<file path="config.mk">
export PLATFORM = ihp-sg13g2
export DESIGN_NAME = uart_rx_match
export DESIGN_NICKNAME = d
export VERILOG_FILES = /design/src/rtl/uart_pkg.sv /design/src/rtl/sync_2ff.sv /design/src/rtl/uart_rx_match.sv
export SDC_FILE = /design/constraint.sdc
export NUM_CORES = 1
export LEC_CHECK = 0
export ABC_AREA = 0
export BUFFER_PORTS_ARGS = -buffer_cell sg13g2_buf_2
export CORE_ASPECT_RATIO = 1.1
export CORE_UTILIZATION = 58
export CTS_CLUSTER_DIAMETER = 120
export DETAILED_ROUTE_END_ITERATION = 10
export PLACE_DENSITY = 0.88
export REMOVE_ABC_BUFFERS = 1
export SETUP_SLACK_MARGIN = 0.2
export SLEW_MARGIN = 20
export SYNTH_ARGS = -nofsm -noshare
export SYNTH_HDL_FRONTEND = slang
export SYNTH_SLANG_ARGS = --single-unit
</file>
<file path="constraint.sdc">
create_clock -name i_clk -period 1.7 [get_ports i_clk]
set_clock_uncertainty 0.15 [all_clocks]
set_input_delay 0.17 -clock i_clk [delete_from_list [all_inputs] [get_ports i_clk]]
set_output_delay 0.17 -clock i_clk [all_outputs]
set_load 0.03 [all_outputs]
</file>
<file path="src/rtl/uart_pkg.sv">
// Shared types for the UART receiver: FSM state encoding and parity mode selectors.
package uart_pkg;

    typedef enum logic [2:0] {
        StIdle,
        StStart,
        StData,
        StParity,
        StStop,
        StWaitIdle
    } rx_state_e;

    localparam int unsigned ParityNone = 0;
    localparam int unsigned ParityEven = 1;
    localparam int unsigned ParityOdd  = 2;

endpackage

</file>
<file path="src/rtl/sync_2ff.sv">
// Two-flop synchroniser for a single asynchronous input bit.
module sync_2ff #(
    parameter logic ResetVal = 1'b1
) (
    input  logic clk_i,
    input  logic rst_ni,
    input  logic d_i,
    output logic q_o
);

    logic meta_q;
    logic sync_q;

    always_ff @(posedge clk_i or negedge rst_ni) begin
        if (!rst_ni) begin
            meta_q <= ResetVal;
            sync_q <= ResetVal;
        end else begin
            meta_q <= d_i;
            sync_q <= meta_q;
        end
    end

    assign q_o = sync_q;

endmodule

</file>
<file path="src/rtl/uart_rx_match.sv">
// UART receiver with optional parity; drives LEDs showing whether the last good word
// equals MATCH_VALUE.
module uart_rx_match
    import uart_pkg::*;
#(
    parameter int unsigned          CLKS_PER_BIT = 434,
    parameter int unsigned          DATA_BITS    = 8,
    parameter int unsigned          PARITY_MODE  = ParityNone,
    parameter logic [DATA_BITS-1:0] MATCH_VALUE  = DATA_BITS'('h61)
) (
    input  logic                 i_clk,
    input  logic                 i_rst_n,
    input  logic                 i_rx_serial,
    output logic [DATA_BITS-1:0] o_rx_data,
    output logic                 o_rx_valid,
    output logic                 o_parity_err,
    output logic                 o_frame_err,
    output logic                 o_led_match,
    output logic                 o_led_nomatch
);

    localparam int unsigned CntW = $clog2(CLKS_PER_BIT);
    localparam int unsigned BitW = 4;

    localparam logic [CntW-1:0] CntMax  = CntW'(CLKS_PER_BIT - 1);
    localparam logic [CntW-1:0] CntHalf = CntW'((CLKS_PER_BIT - 1) / 2);
    localparam logic [BitW-1:0] LastBit = BitW'(DATA_BITS - 1);
    localparam logic            OddPar  = (PARITY_MODE == ParityOdd);

    logic                 rx_sync;
    rx_state_e            state_q;
    logic [CntW-1:0]      cnt_q;
    logic [BitW-1:0]      bit_q;
    logic [DATA_BITS-1:0] shreg_q;
    logic                 par_bad_q;
    logic [DATA_BITS-1:0] data_q;
    logic                 valid_q;
    logic                 perr_q;
    logic                 ferr_q;
    logic                 match_q;

    sync_2ff #(
        .ResetVal(1'b1)
    ) u_sync (
        .clk_i (i_clk),
        .rst_ni(i_rst_n),
        .d_i   (i_rx_serial),
        .q_o   (rx_sync)
    );

    always_ff @(posedge i_clk or negedge i_rst_n) begin
        if (!i_rst_n) begin
            state_q   <= StIdle;
            cnt_q     <= '0;
            bit_q     <= '0;
            shreg_q   <= '0;
            par_bad_q <= 1'b0;
            data_q    <= '0;
            valid_q   <= 1'b0;
            perr_q    <= 1'b0;
            ferr_q    <= 1'b0;
            match_q   <= 1'b0;
        end else begin
            valid_q <= 1'b0;
            perr_q  <= 1'b0;
            ferr_q  <= 1'b0;
            unique case (state_q)
                StIdle: begin
                    cnt_q <= '0;
                    if (!rx_sync) begin
                        bit_q     <= '0;
                        par_bad_q <= 1'b0;
                        state_q   <= StStart;
                    end
                end
                StStart: begin
                    // Mid-bit recheck rejects short glitches before committing to a frame.
                    if (cnt_q == CntHalf) begin
                        cnt_q   <= '0;
                        state_q <= rx_sync ? StIdle : StData;
                    end else begin
                        cnt_q <= cnt_q + CntW'(1);
                    end
                end
                StData: begin
                    if (cnt_q == CntMax) begin
                        cnt_q   <= '0;
                        shreg_q <= {rx_sync, shreg_q[DATA_BITS-1:1]};
                        bit_q   <= bit_q + BitW'(1);
                        if (bit_q == LastBit) begin
                            state_q <= (PARITY_MODE != ParityNone) ? StParity : StStop;
                        end
                    end else begin
                        cnt_q <= cnt_q + CntW'(1);
                    end
                end
                StParity: begin
                    if (cnt_q == CntMax) begin
                        cnt_q     <= '0;
                        par_bad_q <= ((^shreg_q) ^ rx_sync) != OddPar;
                        state_q   <= StStop;
                    end else begin
                        cnt_q <= cnt_q + CntW'(1);
                    end
                end
                StStop: begin
                    if (cnt_q == CntMax) begin
                        cnt_q <= '0;
                        if (!rx_sync) begin
                            ferr_q  <= 1'b1;
                            state_q <= StWaitIdle;
                        end else if (par_bad_q) begin
                            perr_q  <= 1'b1;
                            state_q <= StIdle;
                        end else begin
                            valid_q <= 1'b1;
                            data_q  <= shreg_q;
                            match_q <= (shreg_q == MATCH_VALUE);
                            state_q <= StIdle;
                        end
                    end else begin
                        cnt_q <= cnt_q + CntW'(1);
                    end
                end
                StWaitIdle: begin
                    // A held-low line (break) must not be mistaken for a new start bit.
                    if (rx_sync) begin
                        state_q <= StIdle;
                    end
                end
                default: state_q <= StIdle;
            endcase
        end
    end

    assign o_rx_data     = data_q;
    assign o_rx_valid    = valid_q;
    assign o_parity_err  = perr_q;
    assign o_frame_err   = ferr_q;
    assign o_led_match   = match_q;
    assign o_led_nomatch = ~match_q;

endmodule

</file>
==> results.cfg, run 1 <==
[status]
status = finished clean

[timing]
max_freq_ghz = 0.711
hold_viol = 0
max_slew_margin_pct = 90.4
drv_fanout = 0
holdWs_ps = 30.8
setup_tns_ps = 0
rsz0062_at_grt = yes
setup_viol = 0
period_minus_slack_ps = 1410
drv_slew = 0
fin_crit_sh_pct = 82.8
worst_pin_slew_ps = 242

[floorplanning]
num_io_pins = 16
die_w_um = 109
start_util_pct = 59.5
die_h_um = 116
rows = 21
n_tap_cell = 0
dieArea_um2 = 12600
core_um2 = 5830

[global_routing]
track_usage_pct = 6.27
grt_pass1_vias = 1367
grt_pass1_wl_um = 8630
grt_overflow = 0
antenna_found_initial = 0
grt_max_degree = 9

[clock_tree]
cts_buffer_depth = 2
numCtsBuffers = 9
h-tree-depth = 3
clock_sinks = 39
clkTransAtPathRegs_ps = 50
root_buffer = buf_4
clock_latency_ps = 230
cts_tree = done

[power]
p_comb_share_pct = 10.0
ir_worst_vdd_mv = 6.37
p_sw_share_pct = 18.4
p_int_uw = 1640
power_per_cell_area_nw_per_um2 = 527
p_clk_share_pct = 19.5
p_switching_uw = 372
p_leak_uw = 0.144
power_frac_seq_pct = 70.5

[drt]
viasPerCell = 6.21
drc = 0
dr.pass1.iters = 4
routedLengthmetal2_um = 2960
wl_metal4_um = 193
top_layer = Metal4
wirelength_um = 5260
drt_iter0_markers = 118
wl_metal3_um = 2100
vias = 1378
postRouteAntennaNets = 0
detail_route.wl_per_cell_um = 23.7

[setup_path]
rrSetupSlack_ps = 290
cp_max_fo = 8
required_ps = 1660
max_stage_delay_ps = 240
r2r-start = cnt_q[1]
path_class = reg -> reg
arrival_ps = 1360
worstPathCellList = or2_1 -> or4_1 -> or4_1 -> buf_2 -> mux2_1
cp-end-kind = register
reg2reg_to = o_rx_data[1]
slowest_stage = dfrbpq_1
reg2reg_depth = 5
startpoint_type = register
crit_path_frequent_cell = or4_1

[layout]
layout_common_cells = dfrbpq_1, buf_1, buf_2, o21ai_1, mux2_1
nFillCells = 290
area_growth_pct = 10.3
multi_input_area_um2 = 1440
seq_area_um2 = 1910
layout_commonest_cell = dfrbpq_1
layout-drive-gt1-share_pct = 13.5
nets = 226
n_antenna_cell = 0

[min_path]
min_path_type = in -> async

[synthesis]
ys_types = 27
ys_seq_elements = 39
synth_cells = 186
muxShareOfSynthArea_pct = 7.33
seq_area_frac_synth_pct = 55.1
yosysWarningCount = 1
yosys.area_share.simple_pct = 18.5
synth_xor_area_share_pct = 7.12
synth_comb_area_leader = simple AND/OR/NAND/NOR gates
synth-compound-area-share_pct = 8.32
synth_area_um2 = 3470
post_synth.cell_area_avg_um2 = 18.6

[placement]
hpwl_um = 3930
routabilityCongestion = 0.467
port_buffers = 15

[run]
cap_violations = 0
[synthesized netlist by cell type]
| cell | n | area [um2] |
|---|---|---|
| buf_1 | 3 | 21.8 |
| or4_1 | 2 | 29.0 |
| nand3b_1 | 3 | 38.1 |
| inv_1 | 9 | 49.0 |
| a21o_1 | 3 | 38.1 |
| mux2_1 | 14 | 254 |
| and2_1 | 4 | 36.3 |
| nor2b_1 | 2 | 18.1 |
| nand2_2 | 1 | 10.9 |
| nand2_1 | 13 | 94.3 |
| nand2b_1 | 5 | 45.4 |
| xnor2_1 | 11 | 160 |
| or2_1 | 4 | 36.3 |
| nand4_1 | 6 | 65.3 |
| xor2_1 | 6 | 87.1 |
| a221oi_1 | 1 | 14.5 |
| dfrbpq_1 | 39 | 1910 |
| nor2_1 | 10 | 72.6 |
| o21ai_1 | 15 | 136 |
| a21oi_1 | 11 | 99.8 |
| nand3_1 | 8 | 72.6 |
| nor3_1 | 6 | 54.4 |
| nor4_1 | 3 | 32.7 |
| buf_4 | 2 | 29.0 |
| or3_1 | 1 | 12.7 |
| buf_2 | 3 | 27.2 |
| nor4_2 | 1 | 21.8 |
[logic make-up (layout without fill, tap and decap cells)]
group,count (synthesis),in the layout
and+or+nand+nor,69,69
buffers and inverters,17,53
AOI/OAI and AO/OA,30,30
xor gates and xnor gates,17,17
muxes,14,14
DFF,39,39
[area by class of cell]
| type | count | share of cell area [%] |
|---|---|---|
| Inverter | 9 | 1.28 |
| Sequential cell | 39 | 50.0 |
| Clock buffer | 9 | 3.42 |
| Multi-Input combinational cell | 130 | 37.7 |
| Clock inverter | 1 | 0.142 |
| Timing Repair Buffer | 34 | 7.45 |
[critical path: cells and delay by family (launching register included)]
kind                   cells  cell delay (ps)
and+or+nand+nor            3              600
DFF                        1              240
muxes                      1              150
buffers and inverters      1              140
[how the worst max path moves through the flow]
| stage | start | to | cells past startpoint |
|---|---|---|---|
| finish | cnt_q[1] | o_rx_data[1] | 5 |
| global route | cnt_q[1] | state_q[0] | 6 |
| CTS | cnt_q[1] | o_rx_data[1] | 5 |
| detailed placement | cnt_q[1] | o_rx_data[1] | 5 |
| global placement | cnt_q[1] | o_rx_data[2] | 5 |
| floorplan | cnt_q[0] | o_rx_data[0] | 4 |
[registers in the layout, summed over array words and instances (netlist names)]
signal / flops
cnt_q: 9
o_rx_data: 8
shreg_q: 8
bit_q: 4
state_q: 3
o_frame_err: 1
o_led_match: 1
o_parity_err: 1
o_rx_valid: 1
par_bad_q: 1
u_sync.meta_q: 1
u_sync.q_o: 1
[metrics by stage]
step                      instance area, um2  power, uW  setup slack (ps)  utilization, %  instances
after floorplan                         3390       1570               253               -        178
after global placement                  3640       1610               262            62.5        209
after detailed placement                3640       1630               215            62.5        209
after CTS                               3800       2020               243            65.1        220
after global routing                    3820       2100               195            65.6        222
final                                   3820       2020               293            65.6        222
[metal layers]
metal   track usage [%]  vias to the layer above
Metal5                0                        -
Metal4           0.0379                        0
Metal3             8.45                       29
Metal2             17.9                      602
Metal1                -                      747
[power groups by stage]
stage / clock (uW) / combinational, uW / sequential (uW)
after floorplan: 0 / 143 / 1420
after global placement: 0 / 187 / 1430
after detailed placement: 0 / 193 / 1430
after CTS: 405 / 198 / 1420
after global routing: 442 / 227 / 1430
final: 394 / 201 / 1420
[what timing repair did]
item	4_1_cts	5_1_grt
pin swaps	0	1
hold endpoints to repair	1	0
hold buffers	1	0
resized for setup	1	3
setup buffers	0	2
setup endpoints to repair	1	13
(Power assumes the default switching activity.)
==> run 2: changes to the inputs <==
CORE_UTILIZATION = 53   (was 58)
PLACE_DENSITY = 0.85   (was 0.88)
clock period = 1.2 ns   (was 1.7 ns; I/O delays follow)
==> run 2 against run 1 <==
Against the previous run:
- critical endpoint is now o_rx_data[3]
- sequential power grew 38%
- worst hold slack gained 13 ps
- the run now ends with negative setup slack unresolved
- sequential cell count is the same
- combinational power grew 150%
==> results.cfg, run 2 (same netlist as run 1, synthesis figures left out) <==
[status]
status = finished with violations
violations = negative setup slack

[timing]
period_minus_slack_ps = 1280
max_freq_ghz = 0.779
fin_crit_sh_pct = 107
drv_fanout = 0
fin_ws_ps = -83.9
worst_pin_slew_ps = 212
rsz0062_at_grt = yes
hold_viol = 0
max_slew_margin_pct = 91.5
drv_slew = 0
setup_tns_ps = -1560
setup_viol = 30

[clock_tree]
clkTransAtPathRegs_ps = 40
clock_sinks = 39
root_buffer = buf_4
clock_latency_ps = 220
cts_tree = done
h-tree-depth = 3
cts_buffer_depth = 2
numCtsBuffers = 9

[layout]
nets = 262
design_area_um2 = 4300
multi_input_area_um2 = 1510
layout.cells.non_filler = 258
regMostFlops = cnt_q
n_antenna_cell = 0
layout_common_cells = dfrbpq_1, buf_2, buf_1, o21ai_1, mux2_1
largest_reg_flops = 9
layout-drive-gt1-share_pct = 25.2
layout_commonest_cell = dfrbpq_1
seq_area_um2 = 1910
area_growth_pct = 24.1
nFillCells = 288

[floorplanning]
start_util_pct = 54.3
dieArea_um2 = 13400
die_h_um = 120
num_io_pins = 16
core_um2 = 6390
die_w_um = 112
n_tap_cell = 0
rows = 22

[global_routing]
grt_pass1_wl_um = 8790
grt_max_degree = 9
track_usage_pct = 5.94
grt_pass1_vias = 1486
antenna_found_initial = 0
grt_overflow = 0

[placement]
port_buffers = 15
dp_slack_ps = -71.8
place_area_um2 = 3890
dpl.cell_count = 236
hpwl_um = 3980
routabilityCongestion = 0.447

[setup_path]
path_class = reg -> reg
required_ps = 1150
reg2reg_depth = 5
startpoint_type = register
arrival_ps = 1240
cp_max_fo = 3
cp-end-kind = register

[drt]
wl_metal3_um = 2320
dr.pass1.iters = 4
wl_metal4_um = 97
detail_route.wl_per_cell_um = 21.9
wirelength_um = 5660
routedLengthmetal2_um = 3240
vias = 1506
postRouteAntennaNets = 0
viasPerCell = 5.84
drc = 0
drt_iter0_markers = 54

[min_path]
holdPathStages = 0
min_path_type = reg -> reg

[power]
ir_worst_vdd_mv = 4.18
power_per_cell_area_nw_per_um2 = 698
p_leak_uw = 0.161

[run]
cap_violations = 0
[run 2: cell types whose count changed in the layout (fill, tap and decap cells not counted), moves of 3 or more]
cell / previous run / this run
a21oi_1: 10 / 7
buf_8: 0 / 7
nand2_2: 1 / 5
a21oi_2: 1 / 4
nand2_1: 13 / 9
buf_1: 17 / 30
buf_2: 16 / 31
[run 2: what timing repair did]
item / in CTS / in global routing
setup buffers: 8 / 2
gates resized for setup: 21 / 12
hold endpoints to repair: 6 / 0
hold buffers: 2 / 0
pin swaps: 14 / 7
setup endpoints to repair: 37 / 37
[run 2: power by group]
part,internal (uW),total (uW),switching [uW]
Combinational,244,499,255
Clock,277,545,268
Sequential,1920,1960,38.6
[run 2: worst paths after layout]
kind	end	from	slack [ps]
setup reg to reg	o_rx_data[3]	cnt_q[1]	-80
setup / recovery	o_rx_data[3]	cnt_q[1]	-80
hold reg to reg	u_sync.q_o	u_sync.meta_q	40
min in group asynchronous	shreg_q[6]	i_rst_n	350
hold / removal	u_sync.q_o	u_sync.meta_q	40
max in group asynchronous	o_rx_data[0]	i_rst_n	230
[run 2: layout make-up]
| class | count | area share, % |
|---|---|---|
| flip-flops and latches | 39 | 44.5 |
| multi-input cells | 130 | 35.0 |
| repair buffers | 70 | 16.2 |
| clock buffers | 9 | 3.04 |
| inverters | 9 | 1.18 |
| clock inverters | 1 | 0.126 |
[run 2: per-stage QoR]
step / power [uW] / utilization (%) / hold slack [ps]
after floorplan: 2220 / - / 20.8
final: 3010 / 67.4 / 43.8
after CTS: 2990 / 66.0 / 45.8
after global routing: 3110 / 67.4 / 51.0
after global placement: 2380 / 60.9 / 34.1
after detailed placement: 2390 / 60.9 / 38.5
[run 2: critical path: stages, from the launching register on]
cell and delay, ps:
dfrbpq_1 180, or2_1 120, or4_1 250, or4_1 220
buf_2 120, mux2_1 130
[run 2: per-layer routing]
layer	global-route usage, %	share of wire [%]	up-vias
Metal1	-	-	823
Metal2	15.4	57	655
Metal3	9.12	41	28
Metal4	0	1.7	0
Metal5	0	0	-
==> run 3: changes to the inputs <==
HOLD_SLACK_MARGIN = 0.1   (was unset)
==> run 3 against run 2 <==
Against the previous run:
- the flow still finishes with violations (negative setup slack)
- maximum frequency is essentially flat
- first-iteration DRC count grew 31%
- die area is the same
- final area grew 0.38%
- final cell count grew 0.39%
- routed wire length is essentially flat
- via count grew 0.53%
- sequential power is essentially flat
- register-to-register slack is essentially flat
- non-clock buffer count grew 1
- worst hold slack gained 99 ps
- sequential share of layout area shrank 0.17 points
- largest power group unchanged
==> results.cfg, run 3 (same netlist as run 1, synthesis figures left out) <==
[setup_path]
required_ps = 1150
startpoint_type = register
rrSetupSlack_ps = -80
reg2reg_to = o_rx_data[3]
reg2reg_depth = 5
arrival_ps = 1240
crit_path_frequent_cell = or4_1
path_class = reg -> reg
cp_max_fo = 3
max_stage_delay_ps = 250
slowest_stage = or4_1
cp-end-kind = register
r2r-start = cnt_q[1]
worstPathCellList = or2_1 -> or4_1 -> or4_1 -> buf_2 -> mux2_1

[clock_tree]
root_buffer = buf_4
clock_sinks = 39
numCtsBuffers = 9
cts_buffer_depth = 2
cts_tree = done
clkTransAtPathRegs_ps = 40
h-tree-depth = 3
clock_latency_ps = 220

[timing]
hold_viol = 0
drv_slew = 0
rsz0062_at_grt = yes
max_freq_ghz = 0.779
fin_ws_ps = -84.1
max_slew_margin_pct = 91.5
setup_viol = 29
period_minus_slack_ps = 1280
holdWs_ps = 143
drv_fanout = 0
worst_pin_slew_ps = 213
fin_crit_sh_pct = 107

[drt]
viasPerCell = 5.85
drt_iter0_markers = 71
vias = 1514
drc = 0
detail_route.wl_per_cell_um = 21.9
postRouteAntennaNets = 0
wirelength_um = 5670
dr.pass1.iters = 4

[floorplanning]
die_w_um = 112
dieArea_um2 = 13400
rows = 22
die_h_um = 120
start_util_pct = 54.3
n_tap_cell = 0
num_io_pins = 16
core_um2 = 6390

[global_routing]
grt_overflow = 0
grt_pass1_wl_um = 8820
track_usage_pct = 5.95
grt_pass1_vias = 1489
grt_max_degree = 9
antenna_found_initial = 0

[min_path]
holdPathEnd = o_rx_data[7]
min_path_type = reg -> reg
holdPathStages = 2
hp-start = o_rx_data[7]

[placement]
port_buffers = 15
hpwl_um = 3980
routabilityCongestion = 0.447
dp_slack_ps = -71.8

[layout]
nets = 263
layout-drive-gt1-share_pct = 25.1
nFillCells = 287
largest_reg_flops = 9
area_growth_pct = 24.6
regMostFlops = cnt_q
layout_common_cells = dfrbpq_1, buf_2, buf_1, o21ai_1, mux2_1
layout_commonest_cell = dfrbpq_1
n_antenna_cell = 0

[power]
p_leak_uw = 0.160
power_per_cell_area_nw_per_um2 = 696
ir_worst_vdd_mv = 4.18

[run]
cap_violations = 0

[status]
status = finished with violations
violations = negative setup slack
## run 3: power by group
part / switching (uW) / internal (uW)
sequential: 38.5 / 1920
clock: 268 / 277
combinational: 255 / 246
## run 3: layout make-up
| class | count | area, um2 | share of cell area, % |
|---|---|---|---|
| multi-input cells | 130 | 1510 | 34.9 |
| clock buffers | 9 | 131 | 3.02 |
| clock inverters | 1 | 5.44 | 0.126 |
| flip-flops and latches | 39 | 1910 | 44.3 |
| inverters | 9 | 50.8 | 1.18 |
| repair buffers | 71 | 713 | 16.5 |
## run 3: layer usage
metal   global-route usage (%)  wire (um)  up-vias
Metal1                       -          -      824
Metal2                    15.5       3220      660
Metal3                    9.12       2330       30
Metal4                       0        114        0
Metal5                       0          0        -
## run 3: critical path, delay by kind of cell (launching register included)
kind | cells | cell delay, ps
multiplexers | 1 | 130
buffers and inverters | 1 | 120
flip-flops | 1 | 180
AND/OR/NAND/NOR | 3 | 590
## run 3: repair_timing
item,CTS,global route
hold buffers,3,0
endpoints found under the setup margin,37,37
resized for setup,21,12
cloned,0,0
pin swaps,14,7
setup buffers,8,2
endpoints found under the hold margin,7,0
## run 3: worst max-delay path by stage
stage	start	to	slack, ps	cells after the start
after global routing	cnt_q[1]	shreg_q[4]	-140	7
after CTS	cnt_q[1]	state_q[0]	-60	6
final	cnt_q[1]	o_rx_data[3]	-80	5
after global placement	cnt_q[6]	o_rx_data[0]	-40	5
after floorplan	cnt_q[0]	o_rx_data[0]	-250	4
after detailed placement	cnt_q[2]	o_rx_data[5]	-70	5
## run 3: per-stage QoR
step	std cells	setup TNS [ps]	total power [uW]	instance area [um2]	utilization, %
detailed placement	236	-715	2390	3890	60.9
global route	259	-3600	3110	4320	67.6
global placement	236	-273	2380	3890	60.9
finish	259	-1560	3010	4320	67.6
floorplan	178	-3690	2220	3390	-
CTS	257	-569	2990	4230	66.2
